File: config.mk
export PLATFORM = ihp-sg13g2
export DESIGN_NAME = bram_arbiter
export DESIGN_NICKNAME = d
export VERILOG_FILES = /design/src/rtl/bram_arbiter_pkg.sv /design/src/rtl/bram_byte_merge.sv /design/src/rtl/bram_arbiter.sv
export SDC_FILE = /design/constraint.sdc
export NUM_CORES = 1
export LEC_CHECK = 0
export ABC_AREA = 1
export BUFFER_PORTS_ARGS = -buffer_cell sg13g2_buf_2
export CORE_UTILIZATION = 30
export DETAILED_ROUTE_END_ITERATION = 10
export SLEW_MARGIN = 20
export SYNTH_ARGS = -nofsm -noshare
export SYNTH_HDL_FRONTEND = slang
export SYNTH_SLANG_ARGS = --single-unit
File: constraint.sdc
create_clock -name clk -period 3 [get_ports clk]
set_input_delay 0.9 -clock clk [delete_from_list [all_inputs] [get_ports clk]]
set_output_delay 0.9 -clock clk [all_outputs]
set_load 0.01 [all_outputs]
File: src/rtl/bram_arbiter_pkg.sv
// Shared types and constants for the block-RAM arbiter and its byte-merge helper.
package bram_arbiter_pkg;

   typedef enum logic {
      ST_IDLE = 1'b0,
      ST_RMW  = 1'b1
   } state_e;

   typedef enum logic {
      SEL_A = 1'b0,
      SEL_B = 1'b1
   } sel_e;

   localparam int unsigned BYTE_W = 8;

   // Strobe width for a data width; data width must be a whole number of bytes.
   function automatic int unsigned strb_width(input int unsigned width);
      return width / BYTE_W;
   endfunction

endpackage

File: src/rtl/bram_byte_merge.sv
// Per-byte-lane select between old and new data under a write strobe (purely combinational).
module bram_byte_merge
   import bram_arbiter_pkg::*;
#(
   parameter int unsigned WIDTH  = 32,
   parameter int unsigned STRB_W = strb_width(WIDTH)
) (
   input  logic [WIDTH-1:0]  old_i,
   input  logic [WIDTH-1:0]  new_i,
   input  logic [STRB_W-1:0] strb_i,
   output logic [WIDTH-1:0]  merged_o
);

   always_comb begin
      merged_o = old_i;
      for (int unsigned i = 0; i < STRB_W; i++) begin
         if (strb_i[i]) begin
            merged_o[i*BYTE_W +: BYTE_W] = new_i[i*BYTE_W +: BYTE_W];
         end
      end
   end

endmodule

File: src/rtl/bram_arbiter.sv
// Round-robin arbiter sharing one write-first single-port block RAM between an
// instruction-fetch port (A, read-only) and a load/store port (B, partial stores via RMW).
module bram_arbiter
   import bram_arbiter_pkg::*;
#(
   parameter int unsigned DEPTH_LOG = 8,
   parameter int unsigned WIDTH     = 32,
   parameter int unsigned STRB_W    = strb_width(WIDTH)
) (
   input  logic                 clk,
   input  logic                 resetb,
   input  logic                 a_req,
   input  logic [DEPTH_LOG-1:0] a_addr,
   output logic                 a_gnt,
   output logic                 a_rvalid,
   output logic [WIDTH-1:0]     a_rdata,
   input  logic                 b_req,
   input  logic                 b_we,
   input  logic [DEPTH_LOG-1:0] b_addr,
   input  logic [WIDTH-1:0]     b_wdata,
   input  logic [STRB_W-1:0]    b_wstrb,
   output logic                 b_gnt,
   output logic                 b_rvalid,
   output logic [WIDTH-1:0]     b_rdata,
   output logic                 ram_en,
   output logic [DEPTH_LOG-1:0] ram_addr,
   output logic [WIDTH-1:0]     ram_di,
   input  logic [WIDTH-1:0]     ram_do
);

   state_e           state_q, state_d;
   sel_e             rr_q, rr_d;
   logic             a_rvalid_q, b_rvalid_q;
   logic [WIDTH-1:0] a_rdata_q, b_rdata_q;
   logic [WIDTH-1:0] merged;
   logic             strb_full, strb_none;

   assign strb_full = &b_wstrb;
   assign strb_none = ~|b_wstrb;

   bram_byte_merge #(
      .WIDTH  (WIDTH),
      .STRB_W (STRB_W)
   ) u_merge (
      .old_i    (ram_do),
      .new_i    (b_wdata),
      .strb_i   (b_wstrb),
      .merged_o (merged)
   );

   // Everything is gated by resetb so a reset landing in the RMW cycle issues no write.
   always_comb begin
      state_d  = state_q;
      rr_d     = rr_q;
      a_gnt    = 1'b0;
      b_gnt    = 1'b0;
      ram_en   = 1'b0;
      ram_addr = '0;
      ram_di   = b_wdata;
      if (resetb) begin
         case (state_q)
            ST_IDLE: begin
               if (a_req && (!b_req || rr_q == SEL_A)) begin
                  a_gnt    = 1'b1;
                  ram_addr = a_addr;
                  rr_d     = SEL_B;
               end else if (b_req) begin
                  ram_addr = b_addr;
                  if (!b_we || strb_none) begin
                     b_gnt = 1'b1;
                     rr_d  = SEL_A;
                  end else if (strb_full) begin
                     ram_en = 1'b1;
                     b_gnt  = 1'b1;
                     rr_d   = SEL_A;
                  end else begin
                     state_d = ST_RMW;
                  end
               end
            end
            ST_RMW: begin
               ram_en   = 1'b1;
               ram_addr = b_addr;
               ram_di   = merged;
               b_gnt    = 1'b1;
               rr_d     = SEL_A;
               state_d  = ST_IDLE;
            end
         endcase
      end
   end

   always_ff @(posedge clk) begin
      if (!resetb) begin
         state_q    <= ST_IDLE;
         rr_q       <= SEL_B;
         a_rvalid_q <= 1'b0;
         b_rvalid_q <= 1'b0;
         a_rdata_q  <= '0;
         b_rdata_q  <= '0;
      end else begin
         state_q    <= state_d;
         rr_q       <= rr_d;
         a_rvalid_q <= a_gnt;
         b_rvalid_q <= b_gnt && !b_we;
         if (a_rvalid_q) a_rdata_q <= ram_do;
         if (b_rvalid_q) b_rdata_q <= ram_do;
      end
   end

   // RAM output is already registered: present it live during rvalid, then hold the capture.
   assign a_rvalid = a_rvalid_q;
   assign b_rvalid = b_rvalid_q;
   assign a_rdata  = a_rvalid_q ? ram_do : a_rdata_q;
   assign b_rdata  = b_rvalid_q ? ram_do : b_rdata_q;

   b_stable_until_gnt: assert property (
      @(posedge clk) disable iff (!resetb)
      (b_req && !b_gnt) |=> (b_req && $stable(b_we) && $stable(b_addr)
                             && $stable(b_wdata) && $stable(b_wstrb))
   ) else $error("port B request changed before grant");

endmodule
* After elaboration in Yosys (flattened, before gate mapping) *
Cells that the tools add are included.

operators by class
  equality and inequality tests = 2
  reduce and logical (&&, ||, !) cells = 10
  multiplexer cells = 36
  bitwise operators = 2

operator list
  operator                                      count
  32-bit 2-to-1 mux                             4
  8-bit 2-to-1 mux                              7
  1-bit 2-to-1 mux                              20
  8-bit case mux with 2 select lines            1
  1-bit case mux with 2 select lines            4
  4-bit inequality test, second input constant  1
  4-bit AND reduction                           1
  4-bit OR reduction                            1
  1-bit zero test                               3
  3-bit inequality test, second input constant  1
  1-bit logical AND                             2
  1-bit logical OR                              2
  1-bit inverter                                2
  2-bit AND reduction                           1

storage, ports and cells
  logic and storage cells = 56
  bits in registers = 68
  input port bits = 89
  output and inout port bits = 109

* Depth between registers and ports, before layout *
Gate-level depths: netlist of run 1.

  depth in word-level cells = 9
  gate-level depth with buffers = 7
  mapped depth without buffers = 6

* Cells and area by module *
Synthesis of run 1 repeated with hierarchy kept, for this count alone.

unflattened totals
  cell total of the unflattened synthesis = 553
  area, all modules = 7896.3 µm²

modules (own cells, without submodules)
  module           cells each  instances  sequential area each (µm²)  area each (µm²)
  bram_arbiter     449         1          3331.2                      6648.0
  bram_byte_merge  104         1          0.0                         1248.3

* Least setup slack after synthesis of run 1 *
No wires, ideal clock.

  path kind = input port to output port
  start point = input port a_req
  end point = output port ram_addr[3]
  data required time = 2.100 ns
  data arrival time = 1.409 ns
  buffers on the path = 1
  stages = 6
  path slack = 0.691 ns
  cell sequence = inv_4 -> a21oi_2 -> nand2_2 -> buf_8 -> a21oi_1 -> nor2b_1

between the ends
  cells in the longest elaborated chain, start to end = 4

RTL lines
  element                             line                source
  start, declared                     bram_arbiter.sv:12  input logic a_req,
  1-bit logical AND                   bram_arbiter.sv:63  if (a_req && (!b_req || rr_q == SEL_A)) begin
  8-bit 2-to-1 mux                    bram_arbiter.sv:63
  8-bit case mux with 2 select lines  bram_arbiter.sv:61  case (state_q)
  8-bit 2-to-1 mux                    bram_arbiter.sv:60  if (resetb) begin
  end, declared                       bram_arbiter.sv:26  output logic [DEPTH_LOG-1:0] ram_addr,

Every way passes these cells.

* Final worst setup path of run 1 *
  start point = input port resetb
  end point = output port ram_di[31]

between the ends
  cells in the longest elaborated chain, start to end = 1

RTL lines
  element            line                source
  start, declared    bram_arbiter.sv:11  input logic resetb,
  32-bit 2-to-1 mux  bram_arbiter.sv:60
  end, declared      bram_arbiter.sv:27  output logic [WIDTH-1:0] ram_di,

Every way passes these cells.

==> summary.txt, run 1 <==
Outcome
  • Outcome: finished with violations
  • Failing checks: max-fanout violations

STA
  • Max_slew headroom: 0.787
  • Fin crit period: 2.70 ns
  • RSZ-0062 raised after global routing: false
  • Measured slew at the worst slew-check pin: 0.535 ns
  • PnR worst setup slack: 0.297 ns
  • Final Hold Fails: 0
  • Max-fanout violation count: 1
  • Final setup viols: 0
  • Achievable Freq: 370 MHz
  • Final setup TNS: 0 ns
  • Fin crit share: 0.901
  • Final Max Tran Viols: 0
  • Clock Skew: 0.00247 ns

Synthesis
  • Gate Count Post-Synth: 456
  • Most frequent cell after synthesis: nor2_1
  • Post-synth top cells: nor2_1, dfrbpq_1, nor3_1
  • Synth area leaders: dfrbpq_1, nor2_1, nor3_1
  • Netlist cell types: 23
  • Post-synthesis sequential area ratio: 0.488
  • Synth top area share: 0.488
  • Synth warnings: 1
  • Yosys top cell by area: dfrbpq_1
  • Number of synthesized register bits: 68
  • Synthesized area per cell: 15.0 µm²
  • Post-synth top flop: dfrbpq_1
  • Post-synthesis cell area: 6820 µm²

Final layout
  • FF/Latch Area: 3330 µm²
  • Multi-input logic area: 3060 µm²
  • Layout net count: 834
  • Fraction of layout cells with a size suffix above 1: 0.293
  • Fin cells: 755
  • Antenna cells: 0
  • Layout overhead on the synthesized area: 44.0%
  • Layout fillers: 1416

Floorplanning
  • Chip width: 186 µm
  • Die height: 186 µm
  • # Taps: 0
  • Die area: 34500 µm²
  • Top Ports: 198
  • Core box area: 22100 µm²
  • Initial core utilization: 0.308
  • Rows: 39

Power and ir drop
  • Peak VDD IR: 4.41 mV
  • Total power: 2770 µW
  • Pwr per Cell Area: 282 nW/µm²
  • Pleak: 0.816 µW

Worst setup path
  • Startpoint class of the critical path: primary input
  • Crit path max fanout: 8
  • Crit path cell chain: buf_2, nand3b_1, mux2_1, buf_2
  • Delay-heaviest family, CP: simple AND/OR/NAND/NOR gates
  • Buffers and inverters on the worst path: 2
  • Worst path slowest cell: nand3b_1
  • CP Data Arrival Time: 1.80 ns
  • CP Class: primary input to output port
  • CP max stage delay: 0.46 ns
  • Crit-path most repeated cell: buf_2
  • CP endpoint kind: output port
  • WP data required: 2.10 ns

Global routing
  • Gr usage total: 0.0655
  • Gr ovfl total: 0
  • Vias in the first global route: 3958
  • Largest net degree at the start of global routing: 17
  • First-pass GRT wire length: 25.5 mm
  • Antenna violations before repair: 0

Routing
  • DR iter-0 viols: 108
  • Vias per cell: 4.77
  • Post-Route WL: 17.0 mm
  • Routed via count: 3600
  • Drt drc: 0
  • Post-route ant nets: 0
  • DRT Pass-1 Iters: 4
  • WL/cell: 22.5 µm

CTS
  • Clock Latency Late Sink: 0.29 ns
  • Clk sink count: 68
  • Post_cts resized: 0
  • Hold-fix buffers, CTS: 0
  • CTS tree: built
  • Clock buffer count from CTS: 17
  • CTS root buffer: buf_8
  • Setup bufs post-CTS: 0
  • H-tree Lvls: 4
  • Clock buffer depth: 2
  • Clock slew at reported path FFs: 0.03 ns

Worst hold path
  • Hold Path Class: register to register

Placement
  • GP Congestion: 0.605
  • IO buf count: 197
  • Post-DP HPWL: 14.0 mm
  • Cell Count Post-Placement: 726
  • Post-Place Worst Slack: 0.210 ns

Run
  • Max-capacitance violation count: 0
-- final cells by class --
class,instances,share of cell area
Clock buffer,17,0.0763
Inverter,15,0.00905
Multi-Input combinational cell,343,0.311
Tie cell,68,0.0502
Timing Repair Buffer,232,0.208
Sequential cell,68,0.339
Clock inverter,12,0.00665
-- power by group --
part	switching [µW]	internal, µW
sequential	9.70	1290
combinational	182	149
clock	331	808
total	522	2250
-- placed cells by master, fill, tap and decap left out, types with 16 or more instances in the layout --
cell type / instances
a21oi_1: 18
buf_1: 35
buf_16: 16
buf_2: 197
dfrbpq_1: 68
inv_1: 25
mux2_1: 32
nor2_1: 198
nor3_1: 66
tiehi: 68
-- worst paths after layout --
kind / startpoint / depth (start not counted) / slack (ns) / to
worst max-delay path: resetb / 4 / 0.30 / ram_di[31]
worst min-delay path: b_rdata_q[21] / 2 / 0.32 / b_rdata_q[21]
worst max register to register: b_rvalid / 5 / 1.80 / b_rdata_q[0]
worst min register to register: b_rdata_q[21] / 2 / 0.32 / b_rdata_q[21]
-- worst reg2reg max path: stages, from the launching register on --
cell and delay, ns:
dfrbpq_1 0.23, inv_1 0.20, buf_1 0.25, buf_1 0.22, nor2_1 0.07, nor3_1 0.10
-- cell families after synthesis --
kind of cell / Yosys count / share of synthesized area
and+or+nand+nor: 290 / 0.334
buffers and inverters: 44 / 0.0625
AOI/OAI and AO/OA: 21 / 0.0287
DFF: 68 / 0.488
other: 1 / 0.00106
muxes: 32 / 0.0851
-- flip-flops by register name (all words and copies together), names as in the netlist --
| register | flops |
|---|---|
| a_rdata_q | 32 |
| rr_q | 1 |
| state_q | 1 |
| b_rvalid | 1 |
| b_rdata_q | 32 |
| a_rvalid | 1 |
-- metrics by stage --
step	hold WS [ns]	instance area (µm²)	utilization
2_1_floorplan	0.301	7310	-
3_3_place_gp	0.312	9010	0.407
3_5_place_dp	0.317	9010	0.407
4_1_cts	0.324	9830	0.444
5_1_grt	0.336	9830	0.444
6_report	0.323	9830	0.444
-- routing by layer --
layer   up-vias  global-route usage  wire [µm]
Metal4        0                   0         40
Metal1     2045                   -          -
Metal3       12               0.115       8110
Metal5        -                   0          0
Metal2     1543               0.150       8850
(Power assumes the default switching activity.)
==> run 2: changes to the inputs <==
--- a/config.mk
+++ b/config.mk
@@ -9,6 +9,8 @@
 export BUFFER_PORTS_ARGS = -buffer_cell sg13g2_buf_2
 export CORE_UTILIZATION = 30
 export DETAILED_ROUTE_END_ITERATION = 10
+export GPL_TIMING_DRIVEN = 0
+export SKIP_CTS_REPAIR_TIMING = 1
 export SLEW_MARGIN = 20
 export SYNTH_ARGS = -nofsm -noshare
 export SYNTH_HDL_FRONTEND = slang
==> run 2 against run 1 <==
Compared with the run above: the run still ends with max-fanout violations unresolved; hold slack worse by 0.0019 ns; wire length is 9.5% higher; count of clock-buffer cells in the layout stayed put; power grew 1.1%; sequential power hardly changed; largest cell class unchanged; register-to-register slack better by 0.11 ns; worst setup slack got worse by 0.032 ns; critical path depth grew 6; fmax fell by 1.2%; first-iteration DRC count is 2.8% lower.
==> summary.txt, run 2 (same netlist as run 1, synthesis figures left out) <==
Global routing
  • Gr usage total: 0.0721 (was 0.0655)
  • Metal2 usage: 0.163 (was 0.150)
  • First-pass GRT wire length: 27.3 mm (was 25.5 mm)
  • Metal3 usage: 0.128 (was 0.115)
  • Gr ovfl total: 0 (unchanged)
  • Metal4 usage: 0 (unchanged)
  • Vias in the first global route: 3992 (was 3958)
  • Largest net degree at the start of global routing: 17 (unchanged)
  • Gr busiest metal: Metal2 (unchanged)
  • Antenna violations before repair: 0 (unchanged)

Final layout
  • Final Cell Area: 10100 µm² (was 9830 µm²)
  • Antenna cells: 0 (unchanged)
  • Layout overhead on the synthesized area: 47.5% (was 44.0%)
  • FF/Latch Area: 3330 µm² (unchanged)
  • Layout net count: 849 (was 834)
  • Multi-input logic area: 3060 µm² (unchanged)
  • Top Registers: a_rdata_q (32), b_rdata_q (32) (unchanged)
  • Most frequent cells in the layout: buf_2, nor2_1, dfrbpq_1, tiehi, nor3_1 (was nor2_1, buf_2, dfrbpq_1, tiehi, nor3_1)
  • Commonest non-fill, non-tap cell in the layout: buf_2 (was nor2_1)
  • Fraction of layout cells with a size suffix above 1: 0.316 (was 0.293)
  • Layout fillers: 1396 (was 1416)

Worst hold path
  • Hold Path Class: register to register (unchanged)

STA
  • Max-fanout violation count: 1 (unchanged)
  • Final setup viols: 0 (unchanged)
  • RSZ-0062 raised after global routing: false (unchanged)
  • Final Hold Fails: 0 (unchanged)
  • Final setup TNS: 0 ns (unchanged)
  • PnR worst setup slack: 0.265 ns (was 0.297 ns)
  • Max_slew headroom: 0.913 (was 0.787)
  • Final Max Tran Viols: 0 (unchanged)
  • Achievable Freq: 366 MHz (was 370 MHz)
  • Fin crit period: 2.74 ns (was 2.70 ns)
  • Fin crit share: 0.912 (was 0.901)
  • Clock Skew: 0.0148 ns (was 0.00247 ns)
  • Measured slew at the worst slew-check pin: 0.218 ns (was 0.535 ns)

Routing
  • Drt drc: 0 (unchanged)
  • Post-route ant nets: 0 (unchanged)
  • DR iter-0 viols: 105 (was 108)
  • Vias per cell: 4.71 (was 4.77)
  • DRT Pass-1 Iters: 4 (unchanged)
  • Post-Route WL: 18.6 mm (was 17.0 mm)
  • WL/cell: 24.2 µm (was 22.5 µm)
  • Routed via count: 3630 (was 3600)

Outcome
  • Failing checks: max-fanout violations (unchanged)
  • Outcome: finished with violations (unchanged)

CTS
  • H-tree Lvls: 4 (unchanged)
  • Clock buffer count from CTS: 17 (unchanged)
  • Clock buffer depth: 2 (unchanged)
  • CTS root buffer: buf_8 (unchanged)
  • Clk sink count: 68 (unchanged)
  • Clock slew at reported path FFs: 0.03 ns (about the same)
  • CTS tree: built (unchanged)
  • Clock Latency Late Sink: 0.30 ns (was 0.29 ns)

Floorplanning
  • Chip width: 186 µm (unchanged)
  • Rows: 39 (unchanged)
  • Initial core utilization: 0.308 (unchanged)
  • Top Ports: 198 (unchanged)
  • Die height: 186 µm (unchanged)
  • # Taps: 0 (unchanged)
  • Die area: 34500 µm² (unchanged)
  • Core box area: 22100 µm² (unchanged)

Worst setup path
  • Startpoint class of the critical path: primary input (unchanged)
  • Crit path max fanout: 8 (unchanged)
  • CP max stage delay: 0.17 ns (was 0.46 ns)
  • WP data required: 2.10 ns (about the same)
  • Worst path slowest cell: buf_1 (was nand3b_1)
  • Buffers and inverters on the worst path: 6 (was 2)
  • CP Class: primary input to output port (unchanged)
  • Delay-heaviest family, CP: buffers and inverters (was simple AND/OR/NAND/NOR gates)
  • Crit path cell chain: buf_2, inv_4, a21oi_2, buf_1, nand2_2, buf_8, buf_1, a21oi_1, nor2b_1, buf_2 (was buf_2, nand3b_1, mux2_1, buf_2)
  • CP Data Arrival Time: 1.84 ns (was 1.80 ns)
  • CP endpoint kind: output port (unchanged)

Placement
  • GP Congestion: 0.590 (was 0.605)
  • Post-DP HPWL: 15.4 mm (was 14.0 mm)
  • Area after DPL: 9250 µm² (was 9010 µm²)
  • IO buf count: 196 (was 197)
  • Post-Place Worst Slack: 0.264 ns (was 0.210 ns)

Power and ir drop
  • Pwr per Cell Area: 279 nW/µm² (was 282 nW/µm²)
  • Pleak: 0.806 µW (was 0.816 µW)
  • Peak VDD IR: 3.10 mV (was 4.41 mV)

Run
  • Max-capacitance violation count: 0 (unchanged)
[run 2: changes by cell type in the layout (fill, tap and decap cells not counted), sizes merged]
cell,delta
buf,+15
[run 2: through the flow]
stage | hold WS (ns) | instances | total power [µW] | util
3_5_place_dp | 0.316 | 741 | 1670 | 0.417
6_report | 0.321 | 770 | 2800 | 0.454
4_1_cts | 0.324 | 770 | 2830 | 0.454
2_1_floorplan | 0.301 | 523 | 1490 | -
3_3_place_gp | 0.313 | 719 | 1660 | 0.410
5_1_grt | 0.339 | 770 | 2910 | 0.454
[run 2: path summary, 6_finish.rpt]
kind,startpoint,endpoint,slack [ns],depth (start not counted)
setup reg to reg,b_rvalid,b_rdata_q[14],1.91,6
hold / removal,b_rdata_q[22],b_rdata_q[22],0.32,2
setup / recovery,a_req,ram_addr[0],0.26,10
hold reg to reg,b_rdata_q[22],b_rdata_q[22],0.32,2
[run 2: final cells by class]
cell class                      count  area share
Sequential cell                    68       0.331
Buffer                             29      0.0335
Multi-Input combinational cell    343       0.304
Timing Repair Buffer              218       0.193
Clock inverter                     12     0.00649
Tie cell                           68      0.0491
Inverter                           15     0.00884
Clock buffer                       17      0.0745
[run 2: report_power, final]
| group | switching (µW) | internal (µW) | total [µW] |
|---|---|---|---|
| Sequential | 8.32 | 1290 | 1300 |
| Combinational | 191 | 161 | 352 |
| Clock | 342 | 809 | 1150 |
| Total | 540 | 2260 | 2800 |
[run 2: tightest hold or removal path: stages (launching register included)]
cell	delay, ns
dfrbpq_1	0.16
nor2_1	0.07
nor3_1	0.05
[run 2: layer usage]
metal	part of all wire	wire (µm)	vias up
Metal5	0	0	-
Metal4	0.0020	38	0
Metal3	0.48	8880	6
Metal2	0.52	9700	1547
Metal1	-	-	2077
==> run 3: changes to the inputs <==
--- a/config.mk
+++ b/config.mk
@@ -5,11 +5,11 @@
 export SDC_FILE = /design/constraint.sdc
 export NUM_CORES = 1
 export LEC_CHECK = 0
-export ABC_AREA = 1
 export BUFFER_PORTS_ARGS = -buffer_cell sg13g2_buf_2
 export CORE_UTILIZATION = 30
 export DETAILED_ROUTE_END_ITERATION = 10
 export GPL_TIMING_DRIVEN = 0
+export PLACE_DENSITY_LB_ADDON = 0.15
 export SKIP_CTS_REPAIR_TIMING = 1
 export SLEW_MARGIN = 20
 export SYNTH_ARGS = -nofsm -noshare
==> run 3 against run 2 <==
Compared with the run above: sequential power is essentially flat; count of clock-buffer cells in the layout did not move; utilization increased by 1.5 points; the run still ends with max-fanout violations unresolved; largest cell class unchanged; combinational power down 18%.
==> summary.txt, run 3 <==
Floorplanning
  • Rows: 37 (was 39)
  • Core box area: 20200 µm² (was 22100 µm²)
  • Initial core utilization: 0.312 (was 0.308)
  • # Taps: 0 (unchanged)
  • Chip width: 180 µm (was 186 µm)
  • Die height: 180 µm (was 186 µm)
  • Top Ports: 198 (unchanged)
  • Die area: 32400 µm² (was 34500 µm²)

Worst setup path
  • CP endpoint kind: output port (unchanged)
  • Worst path slowest cell: buf_1 (unchanged)
  • Crit path max fanout: 8 (unchanged)
  • Startpoint class of the critical path: primary input (unchanged)
  • Crit path cell chain: buf_2, nor2b_1, o21ai_1, buf_2, buf_1, nand2_1, o21ai_1, buf_2 (was buf_2, inv_4, a21oi_2, buf_1, nand2_2, buf_8, buf_1, a21oi_1, nor2b_1, buf_2)
  • Buffers and inverters on the worst path: 4 (was 6)
  • Worst reg2reg path depth: 5 (was 6)
  • Reg-to-Reg End: a_rdata_q[1] (was b_rdata_q[14])
  • Worst setup path startpoint: a_req (unchanged)
  • RR Startpoint: a_rvalid (was b_rvalid)
  • Delay-heaviest family, CP: buffers and inverters (unchanged)
  • WP data required: 2.10 ns (about the same)
  • CP max stage delay: 0.16 ns (was 0.17 ns)
  • CP Data Arrival Time: 1.72 ns (was 1.84 ns)
  • Crit-path most repeated cell: buf_2
  • R2R setup slack: 1.90 ns (was 1.91 ns)
  • CP Class: primary input to output port (unchanged)

Worst hold path
  • Hold_sp: rr_q (was b_rdata_q[22])
  • Hold depth: 2 (unchanged)
  • Hold path endpoint: rr_q (was b_rdata_q[22])
  • Hold Path Class: register to register (unchanged)

Global routing
  • First-pass GRT wire length: 24.1 mm (was 27.3 mm)
  • Vias in the first global route: 3227 (was 3992)
  • Gr ovfl total: 0 (unchanged)
  • Largest net degree at the start of global routing: 17 (unchanged)
  • Antenna violations before repair: 0 (unchanged)
  • Gr usage total: 0.0694 (was 0.0721)

Final layout
  • Most frequent cells in the layout: buf_2, mux2_1, dfrbpq_1, tiehi, and2_1 (was buf_2, nor2_1, dfrbpq_1, tiehi, nor3_1)
  • Final Cell Area: 9490 µm² (was 10100 µm²)
  • Final core occ: 0.470 (was 0.454)
  • Commonest non-fill, non-tap cell in the layout: buf_2 (unchanged)
  • Top Registers: a_rdata_q (32), b_rdata_q (32) (unchanged)
  • Antenna cells: 0 (unchanged)
  • Layout overhead on the synthesized area: 50.6% (was 47.5%)
  • Fraction of layout cells with a size suffix above 1: 0.381 (was 0.316)
  • Layout net count: 685 (was 849)

Power and ir drop
  • Total power: 2710 µW (was 2800 µW)
  • Peak VDD IR: 3.07 mV (was 3.10 mV)
  • Pleak: 0.730 µW (was 0.806 µW)
  • Pwr per Cell Area: 286 nW/µm² (was 279 nW/µm²)

STA
  • Max_slew headroom: 0.876 (was 0.913)
  • Measured slew at the worst slew-check pin: 0.311 ns (was 0.218 ns)
  • Fin crit share: 0.873 (was 0.912)
  • Final Max Tran Viols: 0 (unchanged)
  • Clock Skew: 0.0123 ns (was 0.0148 ns)
  • RSZ-0062 raised after global routing: false (unchanged)
  • Achievable Freq: 382 MHz (was 366 MHz)
  • Fin crit period: 2.62 ns (was 2.74 ns)
  • Max-fanout violation count: 1 (unchanged)
  • Final Hold Fails: 0 (unchanged)
  • Final setup TNS: 0 ns (unchanged)
  • Final setup viols: 0 (unchanged)

Routing
  • Post-route ant nets: 0 (unchanged)
  • DRT Pass-1 Iters: 4 (unchanged)
  • Post-Route WL: 16.8 mm (was 18.6 mm)
  • DR iter-0 viols: 117 (was 105)
  • Routed via count: 2861 (was 3630)
  • Vias per cell: 4.72 (was 4.71)
  • WL/cell: 27.7 µm (was 24.2 µm)
  • Drt drc: 0 (unchanged)

CTS
  • Clk sink count: 68 (unchanged)
  • Clock Latency Late Sink: 0.30 ns (about the same)
  • CTS root buffer: buf_8 (unchanged)
  • Clock buffer count from CTS: 17 (unchanged)
  • CTS tree: built (unchanged)
  • Clock slew at reported path FFs: 0.03 ns (about the same)
  • H-tree Lvls: 4 (unchanged)
  • Clock buffer depth: 2 (unchanged)

Placement
  • Area after DPL: 8670 µm² (was 9250 µm²)
  • Post-DP HPWL: 14.0 mm (was 15.4 mm)
  • IO buf count: 196 (unchanged)
  • GP Congestion: 0.562 (was 0.590)

Synthesis
  • Post-synth top cells: mux2_1, dfrbpq_1, and2_1 (was nor2_1, dfrbpq_1, nor3_1)
  • Netlist cell types: 22 (was 23)
  • Post-synthesis cell area: 6300 µm² (was 6820 µm²)
  • Post-synth top flop: dfrbpq_1 (unchanged)
  • Yosys top cell by area: dfrbpq_1 (unchanged)
  • Most frequent cell after synthesis: mux2_1 (was nor2_1)
  • Synth warnings: 1 (unchanged)
  • Synthesized area per cell: 21.1 µm² (was 15.0 µm²)
  • Synth top area share: 0.529 (was 0.488)
  • Gate Count Post-Synth: 299 (was 456)
  • Synth area leaders: dfrbpq_1, mux2_1, and2_1 (was dfrbpq_1, nor2_1, nor3_1)
  • Number of synthesized register bits: 68 (unchanged)
  • Post-synthesis sequential area ratio: 0.529 (was 0.488)

Run
  • Max-capacitance violation count: 0 (unchanged)

Outcome
  • Outcome: finished with violations (unchanged)
  • Failing checks: max-fanout violations (unchanged)
-- run 3: changes by cell type after synthesis, sizes merged, moves of 3 or more --
cell / change
mux2: +64
nor2b: -4
and2: +66
nand3b: -4
nor3: -66
o21ai: +8
nor2: -194
a21oi: -18
buf: -11
inv: -3
-- run 3: worst min-delay path: cells and delay by family (launching register included) --
kind / cells / cell delay, ns
and+or+nand+nor: 2 / 0.12
DFF: 1 / 0.20
-- run 3: worst max path at each step --
stage | slack [ns] | to | depth (start not counted)
floorplan | 0.66 | ram_di[0] | 4
global placement | 0.39 | ram_di[2] | 5
detailed placement | 0.37 | ram_addr[1] | 8
CTS | 0.37 | ram_addr[1] | 8
global route | 0.29 | ram_addr[3] | 8
finish | 0.38 | ram_addr[1] | 8
-- run 3: final cells by class --
class	instances	area, µm²
Multi-Input combinational cell	200	2700
Fill cell	1221	10700
Tie cell	68	494
Timing Repair Buffer	211	1890
Buffer	18	200
Inverter	12	65.3
Sequential cell	68	3330
Clock buffer	17	749
Clock inverter	12	65.3
-- run 3: kinds of logic (layout without fill, tap and decap cells) --
family / after synthesis / in the layout / synth area share
buffers and inverters: 30 / 270 / 0.0421
AO/OA/AOI/OAI: 11 / 11 / 0.0158
AND/OR/NAND/NOR: 93 / 93 / 0.136
multiplexers: 96 / 96 / 0.276
other: 1 / 68 / 0.00115
flip-flops: 68 / 68 / 0.529
-- run 3: per-stage QoR --
step / hold WS [ns] / setup slack, ns / cells
5_1_grt: 0.394 / 0.289 / 606
6_report: 0.356 / 0.382 / 606
4_1_cts: 0.357 / 0.368 / 606
3_5_place_dp: 0.349 / 0.371 / 577
2_1_floorplan: 0.317 / 0.655 / 366
3_3_place_gp: 0.339 / 0.391 / 562
-- run 3: routing by layer --
layer   vias to the layer above  track usage  wire, µm
Metal1                     1599            -         -
Metal2                     1248        0.173      9330
Metal3                       14        0.111      7400
Metal4                        0     0.000140        33
Metal5                        -            0         0
-- run 3: report_power, final --
group          internal, µW  total, µW  switching, µW
clock                   809       1140            333
combinational           154        290            136
sequential             1270       1280           6.87
